$ cat config.mk
export PLATFORM = ihp-sg13g2
export DESIGN_NAME = alu_operand_stage_flat
export DESIGN_NICKNAME = d
export VERILOG_FILES = /design/src/rtl/alu_operand_stage_if.sv /design/src/rtl/alu_operand_stage.sv /design/src/flat_wrapper.sv
export SDC_FILE = /design/constraint.sdc
export NUM_CORES = 1
export LEC_CHECK = 0
export ABC_AREA = 1
export BUFFER_PORTS_ARGS = -buffer_cell sg13g2_buf_1
export CAP_MARGIN = 20
export CORE_ASPECT_RATIO = 1.4
export CORE_MARGIN = 22
export CORE_UTILIZATION = 50
export CTS_CLUSTER_DIAMETER = 50
export DETAILED_ROUTE_END_ITERATION = 8
export PLACE_DENSITY = 0.81
export SLEW_MARGIN = 30
export SYNTH_ARGS = -nofsm -noshare
export SYNTH_HDL_FRONTEND = slang
export SYNTH_SLANG_ARGS = --single-unit
$ cat constraint.sdc
create_clock -name clk -period 2.9 [get_ports clk]
set_clock_uncertainty 0.05 [all_clocks]
set_input_delay 0.725 -clock clk [delete_from_list [all_inputs] [get_ports clk]]
set_output_delay 0.725 -clock clk [all_outputs]
set_load 0.05 [all_outputs]
$ cat src/rtl/alu_operand_stage_if.sv
// Decode-side, forwarding-source and ALU-side signals of the ID/EX operand stage.
// The master drives the stage inputs and observes its outputs.
interface alu_operand_stage_if #(
    parameter int unsigned DATA_W = 64,
    parameter int unsigned REG_AW = 5
);
    logic              stall;
    logic              flush;
    logic              in_valid;
    logic [DATA_W-1:0] rd1_data;
    logic [DATA_W-1:0] rd2_data;
    logic [DATA_W-1:0] imm;
    logic              alu_src;
    logic [REG_AW-1:0] rn_addr;
    logic [REG_AW-1:0] rm_addr;
    logic [REG_AW-1:0] rd_addr;
    logic [2:0]        alu_op_in;
    logic              reg_write_in;
    logic              exmem_reg_write;
    logic [REG_AW-1:0] exmem_rd;
    logic [DATA_W-1:0] exmem_result;
    logic              memwb_reg_write;
    logic [REG_AW-1:0] memwb_rd;
    logic [DATA_W-1:0] memwb_result;
    logic [DATA_W-1:0] A;
    logic [DATA_W-1:0] B;
    logic [2:0]        ALUOp;
    logic [DATA_W-1:0] store_data;
    logic [REG_AW-1:0] rd_out;
    logic              reg_write_out;
    logic              valid_out;
    logic [1:0]        fwd_a;
    logic [1:0]        fwd_b;

    modport master (
        output stall, flush, in_valid, rd1_data, rd2_data, imm, alu_src,
               rn_addr, rm_addr, rd_addr, alu_op_in, reg_write_in,
               exmem_reg_write, exmem_rd, exmem_result,
               memwb_reg_write, memwb_rd, memwb_result,
        input  A, B, ALUOp, store_data, rd_out, reg_write_out, valid_out,
               fwd_a, fwd_b
    );

    modport slave (
        input  stall, flush, in_valid, rd1_data, rd2_data, imm, alu_src,
               rn_addr, rm_addr, rd_addr, alu_op_in, reg_write_in,
               exmem_reg_write, exmem_rd, exmem_result,
               memwb_reg_write, memwb_rd, memwb_result,
        output A, B, ALUOp, store_data, rd_out, reg_write_out, valid_out,
               fwd_a, fwd_b
    );
endinterface

$ cat src/rtl/alu_operand_stage.sv
// ID/EX pipeline register with EX-stage operand forwarding from EX/MEM and MEM/WB.
// Operand outputs are combinational from the register bank plus live forwarding sources.
module alu_operand_stage #(
    parameter int unsigned DATA_W = 64,
    parameter int unsigned REG_AW = 5,
    parameter int unsigned ZR_IDX = 31
) (
    input  logic                 clk,
    input  logic                 reset,
    alu_operand_stage_if.slave   bus
);
    localparam logic [REG_AW-1:0] ZR = REG_AW'(ZR_IDX);

    logic [DATA_W-1:0] rd1_q;
    logic [DATA_W-1:0] rd2_q;
    logic [DATA_W-1:0] imm_q;
    logic              alu_src_q;
    logic [REG_AW-1:0] rn_q;
    logic [REG_AW-1:0] rm_q;
    logic [REG_AW-1:0] rd_q;
    logic [2:0]        alu_op_q;
    logic              reg_write_q;
    logic              valid_q;

    logic [1:0]        sel_a;
    logic [1:0]        sel_b;
    logic [DATA_W-1:0] a_val;
    logic [DATA_W-1:0] fwd_rm;

    // Reset and flush both empty the slot; flush takes precedence over stall.
    always_ff @(posedge clk) begin
        if (reset || bus.flush) begin
            rd1_q       <= '0;
            rd2_q       <= '0;
            imm_q       <= '0;
            alu_src_q   <= 1'b0;
            rn_q        <= '0;
            rm_q        <= '0;
            rd_q        <= '0;
            alu_op_q    <= 3'b000;
            reg_write_q <= 1'b0;
            valid_q     <= 1'b0;
        end else if (!bus.stall) begin
            rd1_q       <= bus.rd1_data;
            rd2_q       <= bus.rd2_data;
            imm_q       <= bus.imm;
            alu_src_q   <= bus.alu_src;
            rn_q        <= bus.rn_addr;
            rm_q        <= bus.rm_addr;
            rd_q        <= bus.rd_addr;
            alu_op_q    <= bus.alu_op_in;
            reg_write_q <= bus.reg_write_in & bus.in_valid;
            valid_q     <= bus.in_valid;
        end
    end

    // EX/MEM is the younger result, so it wins over MEM/WB; XZR is never a forwarding target.
    always_comb begin
        sel_a = 2'b00;
        sel_b = 2'b00;
        if (bus.exmem_reg_write && (bus.exmem_rd != ZR) && (bus.exmem_rd == rn_q))
            sel_a = 2'b10;
        else if (bus.memwb_reg_write && (bus.memwb_rd != ZR) && (bus.memwb_rd == rn_q))
            sel_a = 2'b01;
        if (bus.exmem_reg_write && (bus.exmem_rd != ZR) && (bus.exmem_rd == rm_q))
            sel_b = 2'b10;
        else if (bus.memwb_reg_write && (bus.memwb_rd != ZR) && (bus.memwb_rd == rm_q))
            sel_b = 2'b01;

        a_val  = rd1_q;
        fwd_rm = rd2_q;
        case (sel_a)
            2'b10:   a_val = bus.exmem_result;
            2'b01:   a_val = bus.memwb_result;
            default: a_val = rd1_q;
        endcase
        case (sel_b)
            2'b10:   fwd_rm = bus.exmem_result;
            2'b01:   fwd_rm = bus.memwb_result;
            default: fwd_rm = rd2_q;
        endcase
        if (rn_q == ZR) a_val  = '0;
        if (rm_q == ZR) fwd_rm = '0;
    end

    assign bus.A             = a_val;
    assign bus.B             = alu_src_q ? imm_q : fwd_rm;
    assign bus.store_data    = fwd_rm;
    assign bus.ALUOp         = alu_op_q;
    assign bus.rd_out        = rd_q;
    assign bus.reg_write_out = reg_write_q;
    assign bus.valid_out     = valid_q;
    assign bus.fwd_a         = sel_a;
    assign bus.fwd_b         = sel_b;
endmodule

$ cat src/flat_wrapper.sv
// flat-port wrapper written by rule: the top's interface ports become plain ports
module alu_operand_stage_flat 
#(
    parameter int unsigned DATA_W = 64,
    parameter int unsigned REG_AW = 5,
    parameter int unsigned ZR_IDX = 31
)
  (clk, reset, bus_stall, bus_flush, bus_in_valid, bus_rd1_data, bus_rd2_data, bus_imm, bus_alu_src, bus_rn_addr, bus_rm_addr, bus_rd_addr, bus_alu_op_in, bus_reg_write_in, bus_exmem_reg_write, bus_exmem_rd, bus_exmem_result, bus_memwb_reg_write, bus_memwb_rd, bus_memwb_result, bus_A, bus_B, bus_ALUOp, bus_store_data, bus_rd_out, bus_reg_write_out, bus_valid_out, bus_fwd_a, bus_fwd_b);
  alu_operand_stage_if #(.DATA_W(DATA_W), .REG_AW(REG_AW)) bus_i ();
  input  logic clk;
  input  logic reset;
  input wire logic [$bits(bus_i.stall)-1:0] bus_stall;
  input wire logic [$bits(bus_i.flush)-1:0] bus_flush;
  input wire logic [$bits(bus_i.in_valid)-1:0] bus_in_valid;
  input wire logic [$bits(bus_i.rd1_data)-1:0] bus_rd1_data;
  input wire logic [$bits(bus_i.rd2_data)-1:0] bus_rd2_data;
  input wire logic [$bits(bus_i.imm)-1:0] bus_imm;
  input wire logic [$bits(bus_i.alu_src)-1:0] bus_alu_src;
  input wire logic [$bits(bus_i.rn_addr)-1:0] bus_rn_addr;
  input wire logic [$bits(bus_i.rm_addr)-1:0] bus_rm_addr;
  input wire logic [$bits(bus_i.rd_addr)-1:0] bus_rd_addr;
  input wire logic [$bits(bus_i.alu_op_in)-1:0] bus_alu_op_in;
  input wire logic [$bits(bus_i.reg_write_in)-1:0] bus_reg_write_in;
  input wire logic [$bits(bus_i.exmem_reg_write)-1:0] bus_exmem_reg_write;
  input wire logic [$bits(bus_i.exmem_rd)-1:0] bus_exmem_rd;
  input wire logic [$bits(bus_i.exmem_result)-1:0] bus_exmem_result;
  input wire logic [$bits(bus_i.memwb_reg_write)-1:0] bus_memwb_reg_write;
  input wire logic [$bits(bus_i.memwb_rd)-1:0] bus_memwb_rd;
  input wire logic [$bits(bus_i.memwb_result)-1:0] bus_memwb_result;
  output wire logic [$bits(bus_i.A)-1:0] bus_A;
  output wire logic [$bits(bus_i.B)-1:0] bus_B;
  output wire logic [$bits(bus_i.ALUOp)-1:0] bus_ALUOp;
  output wire logic [$bits(bus_i.store_data)-1:0] bus_store_data;
  output wire logic [$bits(bus_i.rd_out)-1:0] bus_rd_out;
  output wire logic [$bits(bus_i.reg_write_out)-1:0] bus_reg_write_out;
  output wire logic [$bits(bus_i.valid_out)-1:0] bus_valid_out;
  output wire logic [$bits(bus_i.fwd_a)-1:0] bus_fwd_a;
  output wire logic [$bits(bus_i.fwd_b)-1:0] bus_fwd_b;
  assign bus_i.stall = bus_stall;
  assign bus_i.flush = bus_flush;
  assign bus_i.in_valid = bus_in_valid;
  assign bus_i.rd1_data = bus_rd1_data;
  assign bus_i.rd2_data = bus_rd2_data;
  assign bus_i.imm = bus_imm;
  assign bus_i.alu_src = bus_alu_src;
  assign bus_i.rn_addr = bus_rn_addr;
  assign bus_i.rm_addr = bus_rm_addr;
  assign bus_i.rd_addr = bus_rd_addr;
  assign bus_i.alu_op_in = bus_alu_op_in;
  assign bus_i.reg_write_in = bus_reg_write_in;
  assign bus_i.exmem_reg_write = bus_exmem_reg_write;
  assign bus_i.exmem_rd = bus_exmem_rd;
  assign bus_i.exmem_result = bus_exmem_result;
  assign bus_i.memwb_reg_write = bus_memwb_reg_write;
  assign bus_i.memwb_rd = bus_memwb_rd;
  assign bus_i.memwb_result = bus_memwb_result;
  assign bus_A = bus_i.A;
  assign bus_B = bus_i.B;
  assign bus_ALUOp = bus_i.ALUOp;
  assign bus_store_data = bus_i.store_data;
  assign bus_rd_out = bus_i.rd_out;
  assign bus_reg_write_out = bus_i.reg_write_out;
  assign bus_valid_out = bus_i.valid_out;
  assign bus_fwd_a = bus_i.fwd_a;
  assign bus_fwd_b = bus_i.fwd_b;
  alu_operand_stage #(.DATA_W(DATA_W), .REG_AW(REG_AW), .ZR_IDX(ZR_IDX)) u_core (.clk(clk), .reset(reset), .bus(bus_i));
endmodule
* Yosys cells after proc, flatten, opt, wreduce, memory -nomap -nowiden *
Cells that the tools add are included.

storage, ports and cells
  register bits after elaboration = 213

cells by class
  reductions and logical operators = 7
  bitwise gates (word level) = 1
  muxes and demuxes = 9
  equal/unequal tests = 12

operators by type and width
  operator              count
  $pmux W64 S2          2
  $mux W64              3
  $eq A5 B5 Y1          4
  $eq A5 B5 Y1 const B  2
  $ne A5 B5 Y1 const B  2
  $logic_and A1 B1 Y1   6
  $eq A2 B1 Y1 const B  2
  $eq A2 B2 Y1 const B  2
  $mux W2               2
  $mux W1               2
  $and A1 B1 Y1         1
  $logic_or A1 B1 Y1    1

* Logic depth before layout (Yosys ltp) *
Gate-level depths: netlist (run 1).

  word-level depth = 9
  mapped depth = 12

* Worst setup path before layout (run 1) *
Ideal clock, no wire load.

  path kind = input -> output
  start point = input bus_memwb_rd[1]
  end point = output bus_A[40]
  arrival time = 1.744 ns
  path slack = 0.381 ns
  stages on the path = 8
  cells stage by stage = xnor2_1 -> nand3_1 -> nand3b_1 -> nor2_2 -> buf_8 -> buf_4 -> nand2_1 -> a21oi_1

on the way
  cells in the longest elaborated chain, start to end = 8
  elaborated cells between the ends (all ways) = 10
  those cells by class = 4 x eq/ne; 4 x mux; 2 x reduce/logical

RTL lines
  element                                       RTL line                 RTL
  start, declared                               flat_wrapper.sv:28       input wire logic [$bits(bus_i.memwb_rd)-1:0] bus_memwb_rd;
  $ne A5 B5 Y1                                  alu_operand_stage.sv:63  else if (bus.memwb_reg_write && (bus.memwb_rd != ZR) && (bus.memwb_rd == rn_q))
  $logic_and A1 B1 Y1                           alu_operand_stage.sv:63
  $logic_and A1 B1 Y1 *                         alu_operand_stage.sv:63
  $mux W1 *                                     alu_operand_stage.sv:63
  $mux W2 *                                     alu_operand_stage.sv:61  if (bus.exmem_reg_write && (bus.exmem_rd != ZR) && (bus.exmem_rd == rn_q))
  net bus_fwd_a[0]                              flat_wrapper.sv:37       output wire logic [$bits(bus_i.fwd_a)-1:0] bus_fwd_a;
  $eq A2 B1 Y1 or $eq A2 B2 Y1 (tied branches)  alu_operand_stage.sv:72  case (sel_a)
  $pmux W64 S2 *                                alu_operand_stage.sv:72
  $mux W64 *                                    alu_operand_stage.sv:82  if (rn_q == ZR) a_val = '0;
  end, declared                                 flat_wrapper.sv:30       output wire logic [$bits(bus_i.A)-1:0] bus_A;

Mark *: on every way through the listed nets, which the timed path passes. The rest lies on a longest branch.

* Worst setup path after layout (run 1) *
  start point = input bus_memwb_rd[0]
  end point = output bus_store_data[56]

on the way
  cells in the longest elaborated chain, start to end = 8
  elaborated cells between the ends (all ways) = 10
  those cells by class = 4 x eq/ne; 4 x mux; 2 x reduce/logical

RTL lines
  element                                       RTL line                 RTL
  $ne A5 B5 Y1                                  alu_operand_stage.sv:67  else if (bus.memwb_reg_write && (bus.memwb_rd != ZR) && (bus.memwb_rd == rm_q))
  $logic_and A1 B1 Y1                           alu_operand_stage.sv:67
  $logic_and A1 B1 Y1 *                         alu_operand_stage.sv:67
  $mux W1 *                                     alu_operand_stage.sv:67
  $mux W2 *                                     alu_operand_stage.sv:65  if (bus.exmem_reg_write && (bus.exmem_rd != ZR) && (bus.exmem_rd == rm_q))
  $eq A2 B1 Y1 or $eq A2 B2 Y1 (tied branches)  alu_operand_stage.sv:77  case (sel_b)
  $pmux W64 S2 *                                alu_operand_stage.sv:77
  $mux W64 *                                    alu_operand_stage.sv:83  if (rm_q == ZR) fwd_rm = '0;
  end, declared                                 flat_wrapper.sv:33       output wire logic [$bits(bus_i.store_data)-1:0] bus_store_data;

Mark *: on every way between the ends. The rest lies on a longest branch, timed or not.

==> results of run 1 <==
## final timing paths
path,from,endpoint,slack [ns]
worst max register to register,u_core.alu_src_q$_SDFFE_PP0N_,u_core.alu_src_q$_SDFFE_PP0N_,1.63
worst max-delay path,bus_memwb_rd[0],bus_store_data[56],0.03
worst min register to register,u_core.rd1_q[43]$_SDFFE_PP0N_,u_core.rd1_q[43]$_SDFFE_PP0N_,0.25
worst min-delay path,u_core.rd1_q[43]$_SDFFE_PP0N_,u_core.rd1_q[43]$_SDFFE_PP0N_,0.25
## cell usage in the layout, fill, tap and decap left out, types with 2 or more instances in the layout
cell      Yosys  layout
buf_1        90     567
a21oi_1     278     275
nand3_1     266     266
nand2_1     271     261
buf_8        25     242
inv_1       216     219
dfrbpq_1    213     213
tiehi         1     213
o21ai_1     211     211
and2_1       64      64
a22oi_1      64      64
buf_16        2      36
buf_2        28      33
buf_4        19      15
xnor2_1      12      12
nand2_2       0      10
nor2_1        8       8
xor2_1        7       7
inv_2         1       7
nor2b_2       1       3
inv_4         2       3
a21oi_2       0       3
nor2b_1       4       2
## area by class of cell
type	count	area share [%]
sequential	213	29.1
timing repair buffer	845	28.3
clock inverter	10	0.198
multi-input combinational	1191	29.6
clock buffer	48	5.17
inverter	219	3.36
tie	213	4.32
## tightest hold or removal path: stages, from the launching register on
cell and delay (ns):
dfrbpq_1 0.18, inv_1 0.03, a21oi_1 0.05
## cells by family (layout without fill, tap and decap cells)
family	after synthesis	in the layout	synth area share [%]
and+or+nand+nor	619	619	21.3
AOI/OAI and AO/OA	553	553	21.3
buffers and inverters	383	1122	12.8
DFF	213	213	43.4
xor gates and xnor gates	19	19	1.15
other	1	213	0.0302
## what timing repair did
item / 4_1_cts / 5_1_grt
gates resized for setup: 2 / 60
setup buffers: 2 / 10
endpoints found under the setup margin: 9 / 120
pin swaps: 1 / 19
endpoints found under the hold margin: 0 / 0
## flip-flops by register name (all words and copies together) (netlist names)
register                  count
u_core.alu_src_q              1
u_core.bus.ALUOp              3
u_core.bus.rd_out             5
u_core.bus.reg_write_out      1
u_core.bus.valid_out          1
u_core.imm_q                 64
u_core.rd1_q                 64
u_core.rd2_q                 64
u_core.rm_q                   5
u_core.rn_q                   5
## power groups by stage
stage	sequential (mW)	clock, mW	combinational (mW)
floorplan	4.19	0	0.614
global placement	4.20	0	1.22
detailed placement	4.20	0	1.25
CTS	4.17	3.04	1.26
global route	4.18	3.14	1.37
finish	4.18	3.04	1.29
## per-layer routing
layer	wire, um	up-vias	track usage [%]
Metal3	37200	1025	23.5
Metal2	39400	7644	37.4
Metal4	7760	12	2.15
Metal5	41	-	0
Metal1	-	7836	-
## through the flow
stage	instances	hold WS [ns]	setup slack (ns)	utilization, %	area, um^2
floorplan	2000	0.221	0.381	-	25600
global route	2739	0.258	-0.0456	75.4	35800
detailed placement	2669	0.235	-0.0678	70.4	33400
CTS	2729	0.243	0.00259	74.5	35400
global placement	2665	0.230	0.0309	70.3	33400
finish	2739	0.246	0.0300	75.4	35800
==> impl_metrics.yaml, run 1 <==
synthesis:
  synth.avg_cell_area_um2: 13.4
  synth_common_cells: "278 x a21oi_1, 271 x nand2_1, 266 x nand3_1, 216 x inv_1, 213 x dfrbpq_1"
  synth_area_um2: 24000
  synthCells: 1788
  synth_area_leader_cell: "dfrbpq_1"
  synth_ff_type: "dfrbpq_1"
  ys_ff_latch: 213
  synth_area_leaders: "dfrbpq_1 43%, a21oi_1 10%, nand3_1 10%"
  synth.distinct_cells: 26
  yosysWarnings: 1
  seq_area_frac_synth_pct: 43.4
  synth.most_common_cell: "a21oi_1"
  netlist.area_leader.share_pct: 43.4
timing:
  relSlewSlack_pct: 86.4
  setup-violations-final: 0
  fmax_mhz: 348
  fin_setup_tns_ns: 0
  hold_viol: 0
  drv_fanout: 0
  fin_crit_sh_pct: 99.0
  slew_violations: 0
  worstMarginPinSlew_ns: 0.340
  fin_crit_ns: 2.87
floorplan:
  nWellTaps: 0
  start_util_pct: 50.6
  die_area_um2: 69600
  core.rowCount: 68
  die_y_um: 303
  core_area_um2: 47500
  ios: 563
  die_w_um: 229
detailed_routing:
  wl_um: 84300
  drcViolationCount: 0
  drt_iter0_markers: 1469
  via_per_inst: 6.03
  post_drt_wl_per_cell_um: 30.8
  postRouteAntennaNets: 0
  vias: 16517
  dr.pass1.iters: 5
run:
  drv_cap: 0
power:
  power_mw: 8.51
  power_density_nw_per_um2: 238
  sequentialPowerShare_pct: 49.1
  p_sw_mw: 1.80
  p_leak_nw: 1080
  internal_power_mw: 6.70
  power_frac_comb_pct: 15.2
  ir_drop_mv: 4.22
  p_clk_share_pct: 35.7
  p_sw_share_pct: 21.2
setup_path:
  crit_chain: "buf_8, xnor2_1, buf_1, nand3_1, nor3_2, buf_8, buf_4, nand3_1, nand3_1, buf_1, and2_1, buf_8"
  critical-path-top-delay-family: "buffers and inverters"
  cp_slowest_cell: "nor3_2"
  cp_max_fo: 8
  crit_buf_inv: 6
  crit_arrival_ns: 2.10
  crit_type: "in -> out"
  worst-path-stages: 12
  max_stage_delay_ns: 0.20
  rr_worst_depth: 4
  cp.required_ns: 2.12
  cp-end-kind: "output pin"
  start_kind: "primary input"
clock_network:
  htree_levels: 3
  root_buffer: "buf_8"
  cts_buffer_depth: 3
  cts-buffers-inserted: 41
  cts_sinks: 213
  cts_tree: "built"
  clkLatencyLatePin_ns: 0.30
  clk_pin_slew_ns: 0.02
  holdBufCountCts: 0
finish:
  drive_gt1_share_pct: 12.9
  fillers: 2021
  diodes: 0
  area_delta_synth_final_pct: 49.0
  register_area_um2: 10400
  nets: 3081
  multi_input_area_um2: 10600
global_route:
  grt_overflow: 0
  grtUsageTotal_pct: 15.4
  grt_pass1_wl_um: 120000
  antenna_found_initial: 0
  grt_pass1_vias: 15810
  grt_max_degree: 9
status:
  status: "finished, final reports clean"
worst_hold_path:
  min_path_type: "reg -> reg"
  min_path_cells: 2
place:
  gp_routability_congestion: 0.641
  dp_hpwl_um: 69300
  port_buffers: 562
Power figures use the tool's default switching activity.
==> run 2: changes to the inputs <==
Settings changed: CORE_ASPECT_RATIO 1.4 to not set, GPL_ROUTABILITY_DRIVEN set to 0.
==> run 2 against run 1 <==
Die area decreased by 0.39%. Critical path type unchanged. Register-to-register slack improved by 0.65 ns. Largest power group unchanged. Sequential power about the same. Flip-flop and latch count unchanged. Non-clock buffer count is the same. First-iteration DRC count is 7.4% higher.
==> impl_metrics.yaml, run 2 (synthesized netlist as in run 1, its figures left out) <==
floorplan:
  die_area_um2: 69300
  core_area_um2: 47200
  die_y_um: 263
  start_util_pct: 51.0
  nWellTaps: 0
  core.rowCount: 57
  ios: 563
  die_w_um: 263
finish:
  final_cell_mix: "564 x buf_1, 266 x nand3_1, 265 x nand2_1, 258 x a21oi_1, 228 x buf_8"
  multi_input_area_um2: 10700
  fin_area_um2: 36100
  layout_commonest_cell: "buf_1"
  diodes: 0
  area_delta_synth_final_pct: 50.3
  biggestRegsByFlops: "u_core.imm_q x64, u_core.rd1_q x64, u_core.rd2_q x64"
  fillers: 1973
  register_area_um2: 10400
  drive_gt1_share_pct: 13.9
  nets: 3084
setup_path:
  crit_arrival_ns: 2.07
  cp-end-kind: "output pin"
  cp_max_fo: 8
  start_kind: "primary input"
  rrSetupSlack_ns: 2.28
  cp.required_ns: 2.12
  crit_type: "in -> out"
timing:
  whs_ns: 0.250
  hold_viol: 0
  slew_violations: 0
  fin_crit_sh_pct: 98.1
  drv_fanout: 0
  relSlewSlack_pct: 78.8
  fin_crit_ns: 2.85
  fmax_mhz: 351
  worstMarginPinSlew_ns: 0.533
  setup-violations-final: 0
  fin_setup_tns_ns: 0
  rsz0062_at_grt: "yes"
detailed_routing:
  vias: 16700
  postRouteAntennaNets: 0
  dr.pass1.iters: 5
  drt_iter0_markers: 1578
  dr_wl_metal3_um: 35700
  wl_um: 85900
  metal2_length_um: 40800
  post_drt_wl_per_cell_um: 31.2
  wl_metal4_um: 9230
  drcViolationCount: 0
  via_per_inst: 6.07
power:
  p_sw_mw: 1.91
  p_leak_nw: 1050
  internal_power_mw: 7.20
  p_clk_share_pct: 40.0
  power_density_nw_per_um2: 252
  ir_drop_mv: 6.37
  p_sw_share_pct: 21.0
  power_frac_comb_pct: 14.2
  sequentialPowerShare_pct: 45.8
clock_network:
  clk_pin_slew_ns: 0.02
  cts_buffer_depth: 3
  cts_tree: "built"
  root_buffer: "buf_8"
  holdBufCountCts: 0
  clkLatencyLatePin_ns: 0.30
  htree_levels: 3
  cts_sinks: 213
  cts-buffers-inserted: 44
place:
  placed_cell_area_um2: 33400
  dp_hpwl_um: 69800
  port_buffers: 562
global_route:
  grt_overflow: 0
  grt_pass1_vias: 15682
  antenna_found_initial: 0
  grt_pass1_wl_um: 120000
  grtUsageTotal_pct: 15.4
  grt_max_degree: 9
run:
  drv_cap: 0
status:
  status: "finished, final reports clean"
worst_hold_path:
  min_path_type: "reg -> reg"
-- run 2: cell count changes in the layout (fill, tap and decap cells not counted), moves of 9 or more --
cell / previous run / this run
a21oi_1: 275 / 258
buf_16: 36 / 45
a21oi_2: 3 / 20
buf_8: 242 / 228
buf_2: 33 / 53
-- run 2: through the flow --
step                power, mW  std cells  setup WS [ns]  util, %
floorplan                4.80       2000          0.381        -
global placement         5.42       2677         0.0858     70.7
detailed placement       5.45       2678         0.0456     70.8
CTS                      9.07       2749         0.0121     75.9
global route             9.30       2752        -0.0698     76.6
finish                   9.11       2752         0.0540     76.6
-- run 2: area by class of cell --
cell class	instances	area share, %
inverters	219	3.33
clock inverters	13	0.276
multi-input cells	1191	29.5
flip-flops and latches	213	28.9
clock buffers	58	6.38
repair buffers	845	27.3
tie cells	213	4.28
-- run 2: routing by layer --
layer	vias up	part of all wire (%)	GRT usage (%)
Metal1	7836	-	-
Metal2	7652	47	39.0
Metal3	1184	42	22.8
Metal4	28	11	1.86
Metal5	-	0.18	0
-- run 2: power by group through the flow --
stage | Clock, mW | Sequential [mW] | Combinational, mW
CTS | 3.63 | 4.17 | 1.26
finish | 3.64 | 4.17 | 1.29
global placement | 0 | 4.20 | 1.22
detailed placement | 0 | 4.20 | 1.25
global route | 3.75 | 4.18 | 1.37
floorplan | 0 | 4.19 | 0.614
-- run 2: path summary, 6_finish.rpt --
path,start,endpoint,depth (start not counted)
setup / recovery,bus_exmem_rd[2],bus_A[16],13
hold / removal,u_core.rd1_q[63]$_SDFFE_PP0N_,u_core.rd1_q[63]$_SDFFE_PP0N_,2
setup reg to reg,u_core.alu_src_q$_SDFFE_PP0N_,u_core.alu_src_q$_SDFFE_PP0N_,2
hold reg to reg,u_core.rd1_q[63]$_SDFFE_PP0N_,u_core.rd1_q[63]$_SDFFE_PP0N_,2
-- run 2: timing repair --
action | CTS | global route
setup buffers | 0 | 4
setup endpoints to repair | 0 | 111
resized for setup | 0 | 77
-- run 2: worst max-delay path, cell delays in order --
cell and delay (ns):
buf_1 0.10, nand2_1 0.08, nor2_1 0.10, nor2b_2 0.06, nand3_1 0.08, buf_1 0.09
nand2_1 0.09, inv_4 0.08, buf_8 0.10, buf_1 0.11, nand2_1 0.15, a21oi_1 0.16
buf_8 0.13
==> run 3: changes to the inputs <==
Settings changed: CELL_PAD_IN_SITES_DETAIL_PLACEMENT set to 0, CELL_PAD_IN_SITES_GLOBAL_PLACEMENT set to 2, CORE_MARGIN 22 to not set, CORE_UTILIZATION 50 to 32, CTS_CLUSTER_DIAMETER 50 to not set, PLACE_DENSITY 0.81 to not set, PLACE_DENSITY_LB_ADDON set to 0.1.
==> run 3 against run 2 <==
Sequential share of layout area increased by 0.88 points. Setup slack improved by 0.072 ns. Via count decreased by 12%. Largest power group unchanged.
==> impl_metrics.yaml, run 3 (synthesized netlist as in run 1, its figures left out) <==
timing:
  relSlewSlack_pct: 71.4
  rsz0062_at_grt: "yes"
  slew_violations: 0
  worstMarginPinSlew_ns: 0.717
  drv_fanout: 0
  fin_setup_tns_ns: 0
  hold_viol: 0
  setup-violations-final: 0
  fin_crit_ns: 2.77
  fin_crit_sh_pct: 95.7
  fmax_mhz: 360
floorplan:
  ios: 563
  die_w_um: 309
  core_area_um2: 74500
  die_area_um2: 95600
  start_util_pct: 32.3
  die_y_um: 309
  nWellTaps: 0
  core.rowCount: 72
detailed_routing:
  via_per_inst: 5.43
  drt_iter0_markers: 806
  post_drt_wl_per_cell_um: 31.4
  vias: 14695
  drcViolationCount: 0
  postRouteAntennaNets: 0
  wl_um: 85100
  dr.pass1.iters: 5
finish:
  final_cell_mix: "551 x buf_1, 278 x a21oi_1, 266 x nand2_1, 266 x nand3_1, 223 x buf_8"
  biggestRegsByFlops: "u_core.imm_q x64, u_core.rd1_q x64, u_core.rd2_q x64"
  layout_commonest_cell: "buf_1"
  fin_util_pct: 47.1
  drive_gt1_share_pct: 12.2
  area_delta_synth_final_pct: 45.9
  multi_input_area_um2: 10600
  nets: 3063
  diodes: 0
  fillers: 4654
  stdcell_count: 2706
  register_area_um2: 10400
setup_path:
  crit_type: "in -> out"
  rr_worst_depth: 3
  timing.rr.end: "u_core.alu_src_q$_SDFFE_PP0N_"
  cp_max_fo: 8
  timing.rr.start: "u_core.alu_src_q$_SDFFE_PP0N_"
  crit_buf_inv: 5
  rrSetupSlack_ns: 1.85
  crit_chain: "buf_1, xnor2_1, nand2_1, nor2b_2, nand3_1, buf_4, buf_8, buf_1, nand3_1, nand3_1, nand3_1, nand2_1, buf_8"
  start_kind: "primary input"
  crit_arrival_ns: 2.00
  cp-end-kind: "output pin"
  cp_slowest_cell: "buf_1"
  critical-path-top-delay-family: "simple AND/OR/NAND/NOR gates"
  max_stage_delay_ns: 0.15
  cpMostUsedCell: "nand3_1"
  cp.required_ns: 2.12
place:
  place_inst: 2670
  port_buffers: 562
  dp_hpwl_um: 73200
clock_network:
  clkLatencyLatePin_ns: 0.31
  holdBufCountCts: 0
  root_buffer: "buf_8"
  cts_buffer_depth: 3
  cts-buffers-inserted: 32
  cts_tree: "built"
  clk_pin_slew_ns: 0.03
  cts_sinks: 213
  htree_levels: 2
global_route:
  antenna_found_initial: 0
  grt_pass1_wl_um: 121000
  grt_max_degree: 9
  grtUsageTotal_pct: 11.3
  grt_overflow: 0
  grt_pass1_vias: 15731
power:
  power_mw: 7.90
  power_density_nw_per_um2: 225
  ir_drop_mv: 5.59
  p_leak_nw: 2690
worst_hold_path:
  hold_path_startpoint: "u_core.rd1_q[17]$_SDFFE_PP0N_"
  min_path_type: "reg -> reg"
  worstHoldEndpoint: "u_core.rd1_q[17]$_SDFFE_PP0N_"
  min_path_cells: 2
status:
  status: "finished, final reports clean"
run:
  drv_cap: 0
==> run 3: repair_timing <==
action,in CTS,in global routing
endpoints found under the hold margin,0,0
endpoints found under the setup margin,0,97
setup buffers,0,2
resized for setup,0,22
==> run 3: where the power goes <==
group | internal [mW] | total, mW | switching [mW]
Sequential | 4.12 | 4.17 | 0.0491
Combinational | 0.530 | 1.29 | 0.755
Clock | 1.55 | 2.44 | 0.896
Total | 6.20 | 7.90 | 1.70
==> run 3: through the flow <==
stage               cell area (um^2)  setup slack [ns]  hold slack (ns)
floorplan                      25600             0.381            0.221
global placement               33600            0.0972            0.231
detailed placement             33600            0.0679            0.239
CTS                            35000            0.0637            0.247
global route                   35100          -0.00499            0.258
finish                         35100             0.126            0.242
==> run 3: worst max path at each step <==
stage,startpoint,end,slack (ns),cells past startpoint
3_3_place_gp,bus_exmem_rd[1],bus_B[38],0.1,14
2_1_floorplan,bus_memwb_rd[1],bus_A[40],0.38,8
3_5_place_dp,bus_exmem_rd[1],bus_B[28],0.07,14
4_1_cts,bus_exmem_rd[1],bus_B[28],0.06,14
5_1_grt,bus_memwb_rd[1],bus_B[32],-0.005,12
6_report,bus_exmem_rd[0],bus_B[11],0.13,13
==> run 3: final cells by class <==
class	instances	area share (%)
repair buffers	836	28.3
flip-flops and latches	213	29.8
tie cells	213	4.41
inverters	219	3.44
clock buffers	34	4.03
multi-input cells	1191	30.1
==> run 3: per-layer routing <==
metal   global-route usage [%]  wire length, um  up-vias  share of wire [%]
Metal1                       -                -     7757                  -
Metal2                    25.1            41400     6679                 49
Metal3                    20.1            41700      259                 49
Metal4                   0.369             2030        0                2.4
Metal5                       0                0        -                  0
==> run 3: tightest hold or removal path: cells and delay by family (launching register included) <==
family,cells,cell delay (ns)
AOI/OAI and AO/OA,1,0.05
buffers and inverters,1,0.03
DFF,1,0.18
